## src/rtl/serial_add_unit.sv

```systemverilog
// serial_add_unit: bit-serial adder (optionally add/subtract), one result bit per clock, LSB first.
// Latency: done pulses WIDTH+1 cycles after the start-accept edge; busy is high for WIDTH cycles.
// Backpressure: none; start is only honoured in IDLE, and requests in SHIFT/DONE are dropped.
//
// Optional feature macro: SERIAL_SUB_EN adds port sub and the borrow datapath (a - b - cin).
//
// Ports:
//   clk, rst        clock; synchronous active-high reset
//   start           operation request, sampled only in IDLE
//   a, b, cin       operands and carry/borrow-in, captured on the accept edge
//   sub             1 = subtract (only with SERIAL_SUB_EN)
//   sum, cout       registered result word and final carry/borrow-out
//   busy, done      busy while shifting; done is a one-cycle valid pulse
module serial_add_unit #(
  parameter int WIDTH = 8
) (
  input  logic             clk,
  input  logic             rst,
  input  logic             start,
  input  logic [WIDTH-1:0] a,
  input  logic [WIDTH-1:0] b,
  input  logic             cin,
`ifdef SERIAL_SUB_EN
  input  logic             sub,
`endif
  output logic [WIDTH-1:0] sum,
  output logic             cout,
  output logic             busy,
  output logic             done
);

  localparam int CW = (WIDTH > 2) ? $clog2(WIDTH) : 1;

  localparam logic [1:0] IDLE  = 2'd0;
  localparam logic [1:0] SHIFT = 2'd1;
  localparam logic [1:0] DONE  = 2'd2;

  logic [1:0]       state_q, state_d;
  logic [WIDTH-1:0] a_q, a_d;
  logic [WIDTH-1:0] b_q, b_d;
  logic             c_q, c_d;
  logic [CW-1:0]    cnt_q, cnt_d;
  logic [WIDTH-1:0] sum_q, sum_d;
  logic             cout_q, cout_d;

  logic             s_bit;
  logic             c_next;
  logic             last_bit;

  // Operand registers shift right each step, so bit 0 is always the bit in flight.
  assign s_bit    = a_q[0] ^ b_q[0] ^ c_q;
  assign last_bit = (cnt_q == CW'(WIDTH - 1));

`ifdef SERIAL_SUB_EN
  logic sub_q, sub_d;

  always_comb begin
    if (sub_q) begin
      c_next = (~a_q[0] & b_q[0]) | (~(a_q[0] ^ b_q[0]) & c_q);
    end else begin
      c_next = (a_q[0] & b_q[0]) | (a_q[0] & c_q) | (b_q[0] & c_q);
    end
  end
`else
  assign c_next = (a_q[0] & b_q[0]) | (a_q[0] & c_q) | (b_q[0] & c_q);
`endif

  always_comb begin
    state_d = state_q;
    a_d     = a_q;
    b_d     = b_q;
    c_d     = c_q;
    cnt_d   = cnt_q;
    sum_d   = sum_q;
    cout_d  = cout_q;
`ifdef SERIAL_SUB_EN
    sub_d   = sub_q;
`endif
    case (state_q)
      IDLE: begin
        if (start) begin
          a_d     = a;
          b_d     = b;
          c_d     = cin;
          cnt_d   = '0;
`ifdef SERIAL_SUB_EN
          sub_d   = sub;
`endif
          state_d = SHIFT;
        end
      end
      SHIFT: begin
        // New bit enters at the MSB; after WIDTH shifts bit i sits at sum[i].
        sum_d = {s_bit, sum_q[WIDTH-1:1]};
        a_d   = a_q >> 1;
        b_d   = b_q >> 1;
        c_d   = c_next;
        cnt_d = cnt_q + 1'b1;
        if (last_bit) begin
          cout_d  = c_next;
          state_d = DONE;
        end
      end
      DONE: begin
        state_d = IDLE;
      end
      default: begin
        state_d = IDLE;
      end
    endcase
  end

  always_ff @(posedge clk) begin
    if (rst) begin
      state_q <= IDLE;
      a_q     <= '0;
      b_q     <= '0;
      c_q     <= 1'b0;
      cnt_q   <= '0;
      sum_q   <= '0;
      cout_q  <= 1'b0;
`ifdef SERIAL_SUB_EN
      sub_q   <= 1'b0;
`endif
    end else begin
      state_q <= state_d;
      a_q     <= a_d;
      b_q     <= b_d;
      c_q     <= c_d;
      cnt_q   <= cnt_d;
      sum_q   <= sum_d;
      cout_q  <= cout_d;
`ifdef SERIAL_SUB_EN
      sub_q   <= sub_d;
`endif
    end
  end

  assign sum  = sum_q;
  assign cout = cout_q;
  assign busy = (state_q == SHIFT);
  assign done = (state_q == DONE);

endmodule
```

## config.mk

```make
export PLATFORM = ihp-sg13g2
export DESIGN_NAME = serial_add_unit
export DESIGN_NICKNAME = d
export VERILOG_FILES = /design/src/rtl/serial_add_unit.sv
export SDC_FILE = /design/constraint.sdc
export NUM_CORES = 1
export LEC_CHECK = 0
export BUFFER_PORTS_ARGS = -buffer_cell sg13g2_buf_2
export CORE_UTILIZATION = 55
export CTS_CLUSTER_SIZE = 6
export DETAILED_ROUTE_END_ITERATION = 8
export PLACE_DENSITY = 0.8
export SLEW_MARGIN = 20
export SYNTH_ARGS = -nofsm -noshare
export SYNTH_HDL_FRONTEND = slang
export SYNTH_SLANG_ARGS = --single-unit
```

## constraint.sdc

```tcl
create_clock -name clk -period 2.15 [get_ports clk]
set_input_delay 0.1075 -clock clk [delete_from_list [all_inputs] [get_ports clk]]
set_output_delay 0.1075 -clock clk [all_outputs]
set_load 0.05 [all_outputs]
```

==> summary by stage, run 1 <==
Global route
The via count of the first global-routing pass was between 1000 and 1500. Global routing consumed, over all layers together, 6.201% of the routing resources. The first global-routing pass estimated 7.596 mm of wire. The largest net degree at the start of global routing is 9. The initial antenna violation count is 0. Global routing finished with a remaining overflow of 0.

Layout
The layout net count is 256. The layout cell share with drive strength beyond 1 is 22.13%. The layout-stage area growth over the synthesis result is 17.51%. The count of fill cells added during filler insertion is 254. The number of antenna repair diodes is 0.

Critical path
Along the worst path, the maximum fanout reaches 8. The critical setup path kind is reg2reg. The number of buffers and inverters on the critical path is 2. Traced cell by cell, the critical path runs through o21ai_1 -> buf_1 -> buf_1 -> a21oi_2 -> a221oi_1. The endpoint class of the critical path is a flip-flop. The arrival time at the worst endpoint is 1.41 ns. The worst setup path is launched from a flip-flop. The required time reported for the critical path endpoint is 2.23 ns.

For this design, the slowest cell found on the critical path is sg13g2_o21ai_1. The highest cell delay on the worst timing path is 0.33 ns. The most numerous cell type found on the critical path is sg13g2_buf_1. The kind of cell adding the most delay to the critical path is compound AO/OA/AOI/OAI gates.

Logic synthesis
The dominant synthesized flop cell is sg13g2_dfrbpq_1. The sequential fraction of the synthesis area is 52.71%. Sorting the synthesized cells by how often they occur yields sg13g2_dfrbpq_1, sg13g2_nand2_1, sg13g2_a21oi_1, sg13g2_inv_1, sg13g2_a221oi_1.

Sorting the synthesized cells by area gives the leading types as sg13g2_dfrbpq_1, sg13g2_nand2_1, sg13g2_a221oi_1. The share of the synthesized area in the top cell type is between 50 and 60%. The synthesis warning total is 1. The post-synthesis instance area is a little under 3000 um2. After synthesis the netlist holds a flip-flop and latch count of 31. The biggest area contributor in the post-synthesis netlist is sg13g2_dfrbpq_1. The average size of a mapped cell is around 18 um2. After technology mapping, the gate count stands at 162. The count of distinct cell types in the synthesized netlist is 23.

Floorplanning
The die covers 11530 um2. The number of placement rows is 18. The floorplan step set the die width to about 110 um. The initial core utilization is 58.81%.

The total area inside the core boundary comes to 4899 um2. The total I/O pin count is 31. The die span in y is approximately 110 um. The well-tap cell count is 0.

Placement
Detailed placement finished with a half-perimeter wire length of 3.761 mm. The congestion estimate from routability-driven global placement came to just under 0.5. The total of buffers placed on input and output ports is 30.

Route
The residual DRC count is 0. The total Metal4 wirelength after detailed routing is between 80 and 90 um. In the final routing, the length of wire on Metal2 measures 2.638 mm. Wire segments on Metal3 add up to 1.975 mm in the final route. The wire length after detailed routing is 4.696 mm.

Using the TritonRoute via totals, the vias-per-cell ratio works out to 5.430. The number of nets with antenna violations after routing is 0. Dividing the detail-routed wire length by the instance count gives 19.98 um. In this run, the number of DRC markers left after iteration 0 of detailed routing was 71. Summing over every cut layer, the via total after detailed routing is 1276. For this run, the detailed router's first-pass iteration total came to 4.

Run status
The flow ran to the end, and the final reports show no timing, DRC or antenna violations.

Clock tree
For the worst-skew pair, the clock arrives at the later sink with an insertion delay of 0.22 ns. The clock-pin slew reported for the worst setup and hold paths after clock tree synthesis is 0.04 ns. The TritonCTS buffer count is 9. In this run, post-CTS hold repair placed 0 buffers. The H-tree was split into 3 levels.

The CTS tree is built. The sink count of the clock tree is 31. The buffer depth of the longest clock path is 2. After clock tree synthesis, the repair step resized 0 gates.

Clock tree synthesis selected as its root buffer the cell sg13g2_buf_4. The setup fix buffers added after clock tree synthesis is 0.

Job
The tool flagged a number of max-cap violations equal to 0.

STA
The top achievable clock speed is 751.7 MHz. The actual transition at the worst max-transition pin is ~0.35 ns. The max-fanout violation count is 0.

Setup violations remaining at the end of the flow were counted as 0. Setup repair after global routing left no endpoint under its margin. The number of pins exceeding their max-slew limit in the final report is 0. The worst path uses a little over 60% of the clock period. The count of endpoints failing hold in the final timing report is 0.

The total negative slack is 0 ns. The largest clock skew in the final design is 0.004338 ns. The worst hold-check slack is 0.03615 ns.

The clock period could shrink to 1.330 ns. The worst slew margin relative to its limit is a little under nine tenths.

Pwr
IR analysis of the VDD net gives a maximum drop of 4.047 mV. The power consumption is 0.001213 W. In this run the power density over the cells is 358.4 nW/um2. The leakage power is 109.7 nW.

Hold path
The class of the worst hold path is in2reg.
-- sequential cells by signal, indices dropped and copies added (netlist names) --
register,flops
cout,1
b_q,8
cnt_q,3
state_q,2
c_q,1
a_q,8
sum,8
-- kinds of logic after synthesis --
family / share of synthesized area, %
AND/OR/NAND/NOR: 13.92
AO/OA/AOI/OAI: 18.51
flip-flops: 52.71
buffers and inverters: 11.71
multiplexers: 1.889
XOR/XNOR: 1.008
other: 0.2519
-- through the flow --
stage	cell area, um2	std cells	setup WS, ns	util (%)
5_1_grt	3386	235	0.6712	69.11
3_5_place_dp	3250	225	0.8429	66.33
6_report	3386	235	0.8197	69.11
2_1_floorplan	3099	192	1.304	-
3_3_place_gp	3250	225	0.9314	66.33
4_1_cts	3386	235	0.8259	69.11
-- worst paths after layout --
kind | end | from | cells past startpoint | slack [ns]
setup / recovery | b_q[6]$_SDFFE_PP0P_ | state_q[0]$_SDFFE_PP0P_ | 5 | 0.82
hold / removal | sum[6]$_SDFFE_PP0P_ | rst | 2 | 0.04
setup reg to reg | b_q[6]$_SDFFE_PP0P_ | state_q[0]$_SDFFE_PP0P_ | 5 | 0.82
hold reg to reg | cout$_SDFFE_PP0P_ | cout$_SDFFE_PP0P_ | 2 | 0.30
-- layer usage --
metal	track usage [%]	vias up	part of all wire, %
Metal5	0	-	0
Metal4	0	0	1.7
Metal3	9.150	20	42
Metal2	16.57	562	56
Metal1	-	694	-
-- worst reg2reg max path, delay by kind of cell (launching register included) --
family / cells / stage delay, ns
AOI/OAI and AO/OA: 3 / 0.53
DFF: 1 / 0.24
buffers and inverters: 2 / 0.43
-- final cells by class --
class,count,area (um2),area share [%]
inverters,17,107.1,3.162
repair buffers,45,381.0,11.25
clock buffers,9,130.6,3.859
tie cells,31,225.0,6.645
flip-flops and latches,31,1519,44.86
multi-input cells,101,1018,30.06
clock inverters,1,5.443,0.1608
-- report_power, final --
| group | internal, W | switching, W | total [W] |
|---|---|---|---|
| Combinational | 0.0000386 | 0.0000606 | 0.0000992 |
| Sequential | 0.000815 | 0.0000151 | 0.000830 |
| Clock | 0.000154 | 0.000130 | 0.000284 |
| Total | 0.00101 | 0.000206 | 0.00121 |
-- placed cells by master (no fill, tap or decap), drive strengths merged --
| cell type | instances |
|---|---|
| a21oi | 25 |
| inv | 18 |
| tiehi | 31 |
| a22oi | 5 |
| nor2 | 12 |
| nor2b | 1 |
| xnor2 | 2 |
| a221oi | 13 |
| o21ai | 1 |
| nand2b | 1 |
| dfrbpq | 31 |
| nand2 | 31 |
| mux2 | 3 |
| nand4 | 1 |
| nor3 | 6 |
| buf | 54 |
Power figures use the tool's default switching activity.
==> run 2, diff against run 1 <==
--- a/config.mk
+++ b/config.mk
@@ -6,10 +6,10 @@
 export NUM_CORES = 1
 export LEC_CHECK = 0
 export BUFFER_PORTS_ARGS = -buffer_cell sg13g2_buf_2
-export CORE_UTILIZATION = 55
+export CORE_UTILIZATION = 50
 export CTS_CLUSTER_SIZE = 6
 export DETAILED_ROUTE_END_ITERATION = 8
-export PLACE_DENSITY = 0.8
+export PLACE_DENSITY = 0.77
 export SLEW_MARGIN = 20
 export SYNTH_ARGS = -nofsm -noshare
 export SYNTH_HDL_FRONTEND = slang
==> constraint.sdc (replaced) <==
create_clock -name clk -period 1.09 [get_ports clk]
set_input_delay 0.0545 -clock clk [delete_from_list [all_inputs] [get_ports clk]]
set_output_delay 0.0545 -clock clk [all_outputs]
set_load 0.05 [all_outputs]
==> run 2 against run 1 <==
Against the previous run: final area is 5.0% higher; largest cell class unchanged; critical endpoint is now a_q[6]$_SDFFE_PP0P_; via count is 0.86% lower; final cell count is 4.7% higher; critical path depth stayed put; die area is 6.7% higher; sequential share of layout area is 2.1 points lower; count of clock-buffer cells in the layout stayed put; fmax is 32% higher.
==> summary by stage, run 2 (synthesized netlist as in run 1, its figures left out) <==
Run status
The run finished with clean final reports.

Floorplanning
The area of the core is 5412 um2 (+10%). The initial core utilization is 53.23% (-5.6 points). The die span in y was 110.9 um (+3.3%).

The total I/O pin count was 31 (unchanged). The width of the die is 110.9 um (+3.3%). The number of placement rows is 19 (+1). The die area is 12300 um2 (+6.7%). The well-tap cell count is 0 (unchanged).

Critical path
The arrival time at the worst endpoint is 1.08 ns (-0.33 ns). The launching element type of the critical path is a flip-flop. The required time reported for the critical path endpoint is 1.16 ns (-1.07 ns). The worst setup path is captured at a flip-flop. The critical setup path kind is reg2reg. The highest net fanout along the worst path came to 8 (unchanged).

Route
The vias after detailed routing is 1265 (-0.86%). The average vias per placed instance is 5.142 (-5.3%). The wire length after detailed routing is 4.863 mm (+3.6%).

The average wire per cell in the routed design is 19.77 um (-1.1%). The number of nets with antenna violations after routing is 0 (unchanged). The first-pass detailed-route iteration total came to 4 (unchanged).

The residual DRC count is 0 (unchanged). The DRC violation total after the first TritonRoute iteration is 52 (-27%).

Job
The count of maximum capacitance violations was 0 (unchanged).

Pwr
The total power density per cell area is 681.9 nW/um2 (+90%). The leakage power is 132.6 nW (+21%). The power consumption is 0.002425 W (+100%).

The highest ir drop seen on vdd is 3.911 mV (-3.4%).

Placement
The global placement routability congestion is 0.4818 (-1.9%). The placed wire-length estimate is 3.657 mm (-2.8%). The total of buffers placed on input and output ports came to 30 (unchanged).

STA
The count of endpoints failing hold in the final timing report came to 0 (unchanged). The top achievable clock speed came to 995.9 MHz (+32%). The post-route fraction of the period consumed by the critical path is 92.12% (+30 points). The largest clock skew in the final design is 0.003830 ns (-0.0005080 ns). Setup repair after global routing left no endpoint under its margin. The final number of setup-violating endpoints is 0 (unchanged). The actual transition at the worst max-transition pin is 0.2140 ns (-0.1357 ns). The time the final worst path needs with I/O delays and setup is 1.004 ns (-0.3262 ns). The number of pins exceeding their max-slew limit in the final report is 0 (unchanged). The worst slew margin relative to its limit is 91.46% (+5.4 points).

The max-fanout violation count is 0 (unchanged). The total negative slack is 0 ns (unchanged).

Clock tree
The clock-pin slew reported for the worst setup and hold paths after clock tree synthesis was 0.04 ns (about the same). The CTS tree is built. The clock network latency to the later pin of the worst-skew pair came to 0.22 ns (about the same). The H-tree level count is 3 (unchanged). The buffer depth of the longest clock path is 2 (unchanged). The TritonCTS buffer count came to 9 (unchanged). The sink count of the clock tree is 31 (unchanged). The root cell of the clock tree is sg13g2_buf_4.

Layout
The number of antenna repair diodes is 0 (unchanged). Leaving out fill and tap cells, the most frequent cell in the layout is sg13g2_buf_2. The layout net count is 267 (+4.3%).

The layout cell share with drive strength beyond 1 is 25.61% (+3.5 points). Leaving out fill and tap cells, the most frequent cells in the layout are sg13g2_buf_2, sg13g2_nand2_1, sg13g2_tiehi. The layout-stage area growth over the synthesis result is 23.43%.

Hold path
The class of the worst hold path is in2reg.

Global route
The total overflow reported by the global router is 0 (unchanged). The via count of the first global-routing pass is 1313 (+1.3%). The largest net degree at the start of global routing was 9 (unchanged). The initial antenna violation count was 0 (unchanged). The first-pass GRT wire length is 7.509 mm (-1.1%).

The global router's overall resource usage came to 5.676% (-0.53 points).
## run 2: cell count changes in the layout (fill, tap and decap cells not counted)
cell                  delta
sg13g2_buf_2             +7
sg13g2_dlygate4sd3_1     +6
sg13g2_buf_1             -5
sg13g2_buf_4             +3
sg13g2_dfrbpq_1          -1
sg13g2_dfrbpq_2          +1
## run 2: worst paths after layout
kind                            from             endpoint  slack [ns]  depth (start not counted)
max reg2reg  state_q[0]$_SDFFE_PP0P_  a_q[6]$_SDFFE_PP0P_        0.09                          5
min reg2reg        cout$_SDFFE_PP0P_    cout$_SDFFE_PP0P_        0.30                          2
min                             a[4]  a_q[4]$_SDFFE_PP0P_       0.009                          3
max          state_q[0]$_SDFFE_PP0P_  a_q[6]$_SDFFE_PP0P_        0.09                          5
## run 2: routing by layer
layer   vias up  track usage, %  wire length [um]
Metal4        0               0                78
Metal1      714               -                 -
Metal2      537           15.04              2773
Metal3       14           8.509              2011
Metal5        -               0                 0
## run 2: power by group
group / internal (W) / total (W) / switching, W
registers: 0.00161 / 0.00164 / 0.0000285
clock network: 0.000304 / 0.000566 / 0.000263
logic: 0.0000995 / 0.000223 / 0.000124
total: 0.00201 / 0.00243 / 0.000415
## run 2: worst max-delay path, stage by stage, from the launching register on
cell	delay, ns
sg13g2_dfrbpq_1	0.23
sg13g2_o21ai_1	0.15
sg13g2_buf_4	0.15
sg13g2_buf_2	0.13
sg13g2_a21oi_2	0.05
sg13g2_a221oi_1	0.15
## run 2: what timing repair did
item / CTS / global route
setup buffers: 1 / 3
hold buffers: 1 / 5
pin swaps: 0 / 1
hold endpoints to repair: 1 / 5
setup endpoints to repair: 1 / 13
gates resized for setup: 2 / 3
## run 2: final cells by class
class                   instances  area (um2)
clock inverters                 1       5.443
tie cells                      31       225.0
clock buffers                   9       130.6
fillers                       285        1856
repair buffers                 56       549.8
multi-input cells             101        1018
flip-flops and latches         31        1520
inverters                      17       107.1
## run 2: stage by stage
stage                     hold WS, ns  cells  worst slack, ns  instance area, um2  utilization (%)
after floorplan                0.1132    192           0.2437                3099                -
after global placement         0.2318    226          0.08571                3275            60.51
after detailed placement       0.2284    226          0.04844                3275            60.51
after CTS                    0.004346    238         0.002944                3444            63.63
after global routing         0.002811    246         0.005786                3556            65.71
final                        0.008884    246          0.08592                3556            65.71
==> run 3, diff against run 2 <==
--- a/config.mk
+++ b/config.mk
@@ -6,10 +6,10 @@
 export NUM_CORES = 1
 export LEC_CHECK = 0
 export BUFFER_PORTS_ARGS = -buffer_cell sg13g2_buf_2
-export CORE_UTILIZATION = 50
+export CORE_UTILIZATION = 45
 export CTS_CLUSTER_SIZE = 6
 export DETAILED_ROUTE_END_ITERATION = 8
-export PLACE_DENSITY = 0.77
+export PLACE_DENSITY = 0.7
 export SLEW_MARGIN = 20
 export SYNTH_ARGS = -nofsm -noshare
 export SYNTH_HDL_FRONTEND = slang
==> run 3 against run 2 <==
Against the previous run: fmax is 0.65% lower; combinational power is 5% higher; critical path depth down 1; setup slack lost 0.0065 ns; total power rose by 0.29%; die area grew 7.5%; clock power hardly changed; largest cell class unchanged; hold slack better by 0.0027 ns; routed wire length down 1.2%.
==> summary by stage, run 3 (synthesized netlist as in run 1, its figures left out) <==
STA
The post-route fraction of the period consumed by the critical path is 92.72% (+0.60 points). The largest clock skew in the final design is 0.006062 ns (+0.002231 ns). The count of endpoints failing hold in the final timing report came to 0 (unchanged). Setup repair after global routing left no endpoint under its margin.

The actual transition at the worst max-transition pin is 0.2784 ns (+0.06438 ns). The final number of setup-violating endpoints was 0 (unchanged). The number of pins exceeding their max-slew limit in the final report came to 0 (unchanged). The total negative slack was 0 ns (unchanged). The max-fanout violation count came to 0 (unchanged). The worst slew margin relative to its limit is 88.90% (-2.6 points). The top achievable clock speed is 989.5 MHz (-0.65%). The time the final worst path needs with I/O delays and setup was 1.011 ns (+0.006539 ns).

Route
The first-pass detailed-route iteration total was 4 (unchanged). The DRC violation total after the first TritonRoute iteration was 73 (+40%). The average wire per cell in the routed design is 19.29 um (-2.4%). The number of nets with antenna violations after routing is 0 (unchanged). The total Metal4 wirelength after detailed routing is 120 um (+54%).

The average vias per placed instance came to 5.112 (-0.58%). The wire length after detailed routing is 4.803 mm (-1.2%). The detailed-routed wire length on Metal3 is 1.999 mm (-0.60%). The vias after detailed routing was 1273 (+0.63%). The sum of routed wire segments on Metal2 was 2.684 mm (-3.2%). The residual DRC count is 0 (unchanged).

Clock tree
The TritonCTS buffer count is 9 (unchanged). The root cell of the clock tree is sg13g2_buf_4. The sink count of the clock tree is 31 (unchanged). The buffer depth of the longest clock path is 2 (unchanged). The H-tree level count is 3 (unchanged). The clock network latency to the later pin of the worst-skew pair is 0.22 ns (about the same). TritonCTS built the clock tree. The clock-pin slew reported for the worst setup and hold paths after clock tree synthesis is 0.03 ns (about the same).

Layout
The number of antenna repair diodes is 0 (unchanged). In the layout the commonest cells are sg13g2_buf_2, sg13g2_nand2_1, sg13g2_dfrbpq_1, sg13g2_tiehi, sg13g2_inv_1. From synthesis to final layout, the design area changed by 25.38%. The leading cell type in the layout, fill and taps excluded is sg13g2_buf_2. The count of fill cells added during filler insertion came to 329 (+15%).

The layout cell share with drive strength beyond 1 came to 23.69% (-1.9 points). The multi-input gate area in the final layout is 1018 um2 (unchanged). The layout net count is 270 (+1.1%). The sequential cell area came to 1519 um2 (-0.12%).

Critical path
The critical setup path kind is reg2out. The highest net fanout along the worst path is 7 (-1). The cell with the largest stage delay on the worst path is sg13g2_dfrbpq_1. The highest cell delay on the worst timing path came to 0.23 ns (about the same). The signal on the critical path passes through nand2b_2 -> inv_8 -> buf_1 -> buf_4.

STA classifies the critical path startpoint as a flip-flop. The worst reg-to-reg setup slack was 0.11 ns (+0.02 ns). The worst register-to-register path ends at b_q[0]$_SDFFE_PP0P_.

The required time reported for the critical path endpoint is 1.04 ns (-0.12 ns). The depth of the worst register-to-register path came to 5 (unchanged). The worst register-to-register path begins at state_q[1]$_SDFFE_PP0P_. The worst setup path is captured at an output pin. The arrival time at the worst endpoint is 0.96 ns (-0.12 ns).

Global route
The via count of the first global-routing pass is 1362 (+3.7%). The initial antenna violation count was 0 (unchanged). The largest net degree at the start of global routing is 9 (unchanged). The global router's overall resource usage is 5.700% (+0.024 points). The total overflow reported by the global router came to 0 (unchanged).

The first-pass GRT wire length is 7.848 mm (+4.5%).

Floorplanning
The initial core utilization is 47.83% (-5.4 points). The width of the die is 115.0 um (+3.7%). The area of the core was 6024 um2 (+11%). The die area was 13230 um2 (+7.5%). The die span in y is 115.0 um (+3.7%).

The number of placement rows is 20 (+1). The total I/O pin count is 31 (unchanged). The well-tap cell count was 0 (unchanged).

Placement
The placed wire-length estimate is 3.822 mm (+4.5%). The global placement routability congestion is 0.4869 (+1.1%). The total of buffers placed on input and output ports was 30 (unchanged).

Hold path
The path with the worst hold slack has its endpoint at a_q[2]$_SDFFE_PP0P_. The startpoint identified for the worst hold timing path is a[2]. The depth of the worst hold-timing path is 3 (unchanged). The class of the worst hold path is in2reg.

Pwr
The leakage power is 168.5 nW (+27%). The combinational share of power is 9.7% (+0.5 points). The net switching power figure is 0.0004139 W (-0.27%).

The internal power summed over all cells was 0.002018 W (+0.41%). The clock network fraction of design power is 23.2% (-0.2 points). The sequential share of power is 67.2% (-0.2 points).

The power consumption is 0.002432 W (+0.29%). The highest ir drop seen on vdd is 7.213 mV (+84%). The total power density per cell area is 673.3 nW/um2 (-1.3%). The fraction of power spent switching nets came to 17.02% (-0.096 points).

Run status
The flow ran to the end, and the final reports show no timing, DRC or antenna violations.

Job
The count of maximum capacitance violations is 0 (unchanged).
==> run 3: changes by cell type in the layout (fill, tap and decap cells not counted), moves of 2 or more <==
cell and change:
sg13g2_buf_2 -4, sg13g2_buf_1 +4, sg13g2_dlygate4sd3_1 +2, sg13g2_buf_8 +2
==> run 3: layout make-up <==
class | instances | area share (%)
Sequential cell | 31 | 42.04
Tie cell | 31 | 6.228
Clock inverter | 1 | 0.1507
Inverter | 17 | 2.963
Multi-Input combinational cell | 101 | 28.18
Timing Repair Buffer | 59 | 16.83
Clock buffer | 9 | 3.616
==> run 3: critical path, delay by kind of cell, from the launching register on <==
family / cells / cell delay (ns)
AND/OR/NAND/NOR: 1 / 0.19
flip-flops: 1 / 0.23
buffers and inverters: 3 / 0.32
==> run 3: through the flow <==
step | instance area, um2 | hold WS [ns] | setup WS [ns] | std cells | utilization, %
final | 3612 | 0.01163 | 0.07939 | 249 | 59.97
after global routing | 3612 | 0.0008031 | 0.01066 | 249 | 59.97
after floorplan | 3099 | 0.1132 | 0.2437 | 192 | -
after CTS | 3500 | 0.001658 | 0.02205 | 242 | 58.10
after global placement | 3331 | 0.2364 | 0.1423 | 230 | 55.30
after detailed placement | 3331 | 0.2362 | 0.1257 | 230 | 55.30
==> run 3: worst max-delay path by stage <==
stage	slack, ns	to	depth (start not counted)	from
2_1_floorplan	0.24	sum[4]$_SDFFE_PP0P_	6	state_q[1]$_SDFFE_PP0P_
3_3_place_gp	0.14	b_q[0]$_SDFFE_PP0P_	4	state_q[1]$_SDFFE_PP0P_
3_5_place_dp	0.13	b_q[6]$_SDFFE_PP0P_	4	state_q[1]$_SDFFE_PP0P_
4_1_cts	0.02	busy	4	state_q[1]$_SDFFE_PP0P_
5_1_grt	0.01	busy	4	state_q[1]$_SDFFE_PP0P_
6_report	0.08	busy	4	state_q[1]$_SDFFE_PP0P_
==> run 3: timing repair <==
action | CTS | global route
setup buffers | 0 | 1
gates resized for setup | 0 | 2
endpoints found under the setup margin | 0 | 1
hold buffers | 2 | 6
hold endpoints to repair | 2 | 6
==> run 3: power by group through the flow <==
stage          Clock [W]  Combinational (W)  Sequential (W)
2_1_floorplan          0           0.000166         0.00165
3_3_place_gp           0           0.000212         0.00165
3_5_place_dp           0           0.000213         0.00165
4_1_cts         0.000579           0.000219         0.00163
5_1_grt         0.000625           0.000263         0.00164
6_report        0.000563           0.000235         0.00163
==> run 3: per-layer routing <==
| metal | vias to the layer above | part of all wire, % | track usage [%] |
|---|---|---|---|
| Metal1 | 722 | - | - |
| Metal2 | 522 | 56 | 15.13 |
| Metal3 | 29 | 42 | 8.465 |
| Metal4 | 0 | 2.5 | 0 |
| Metal5 | - | 0 | 0 |
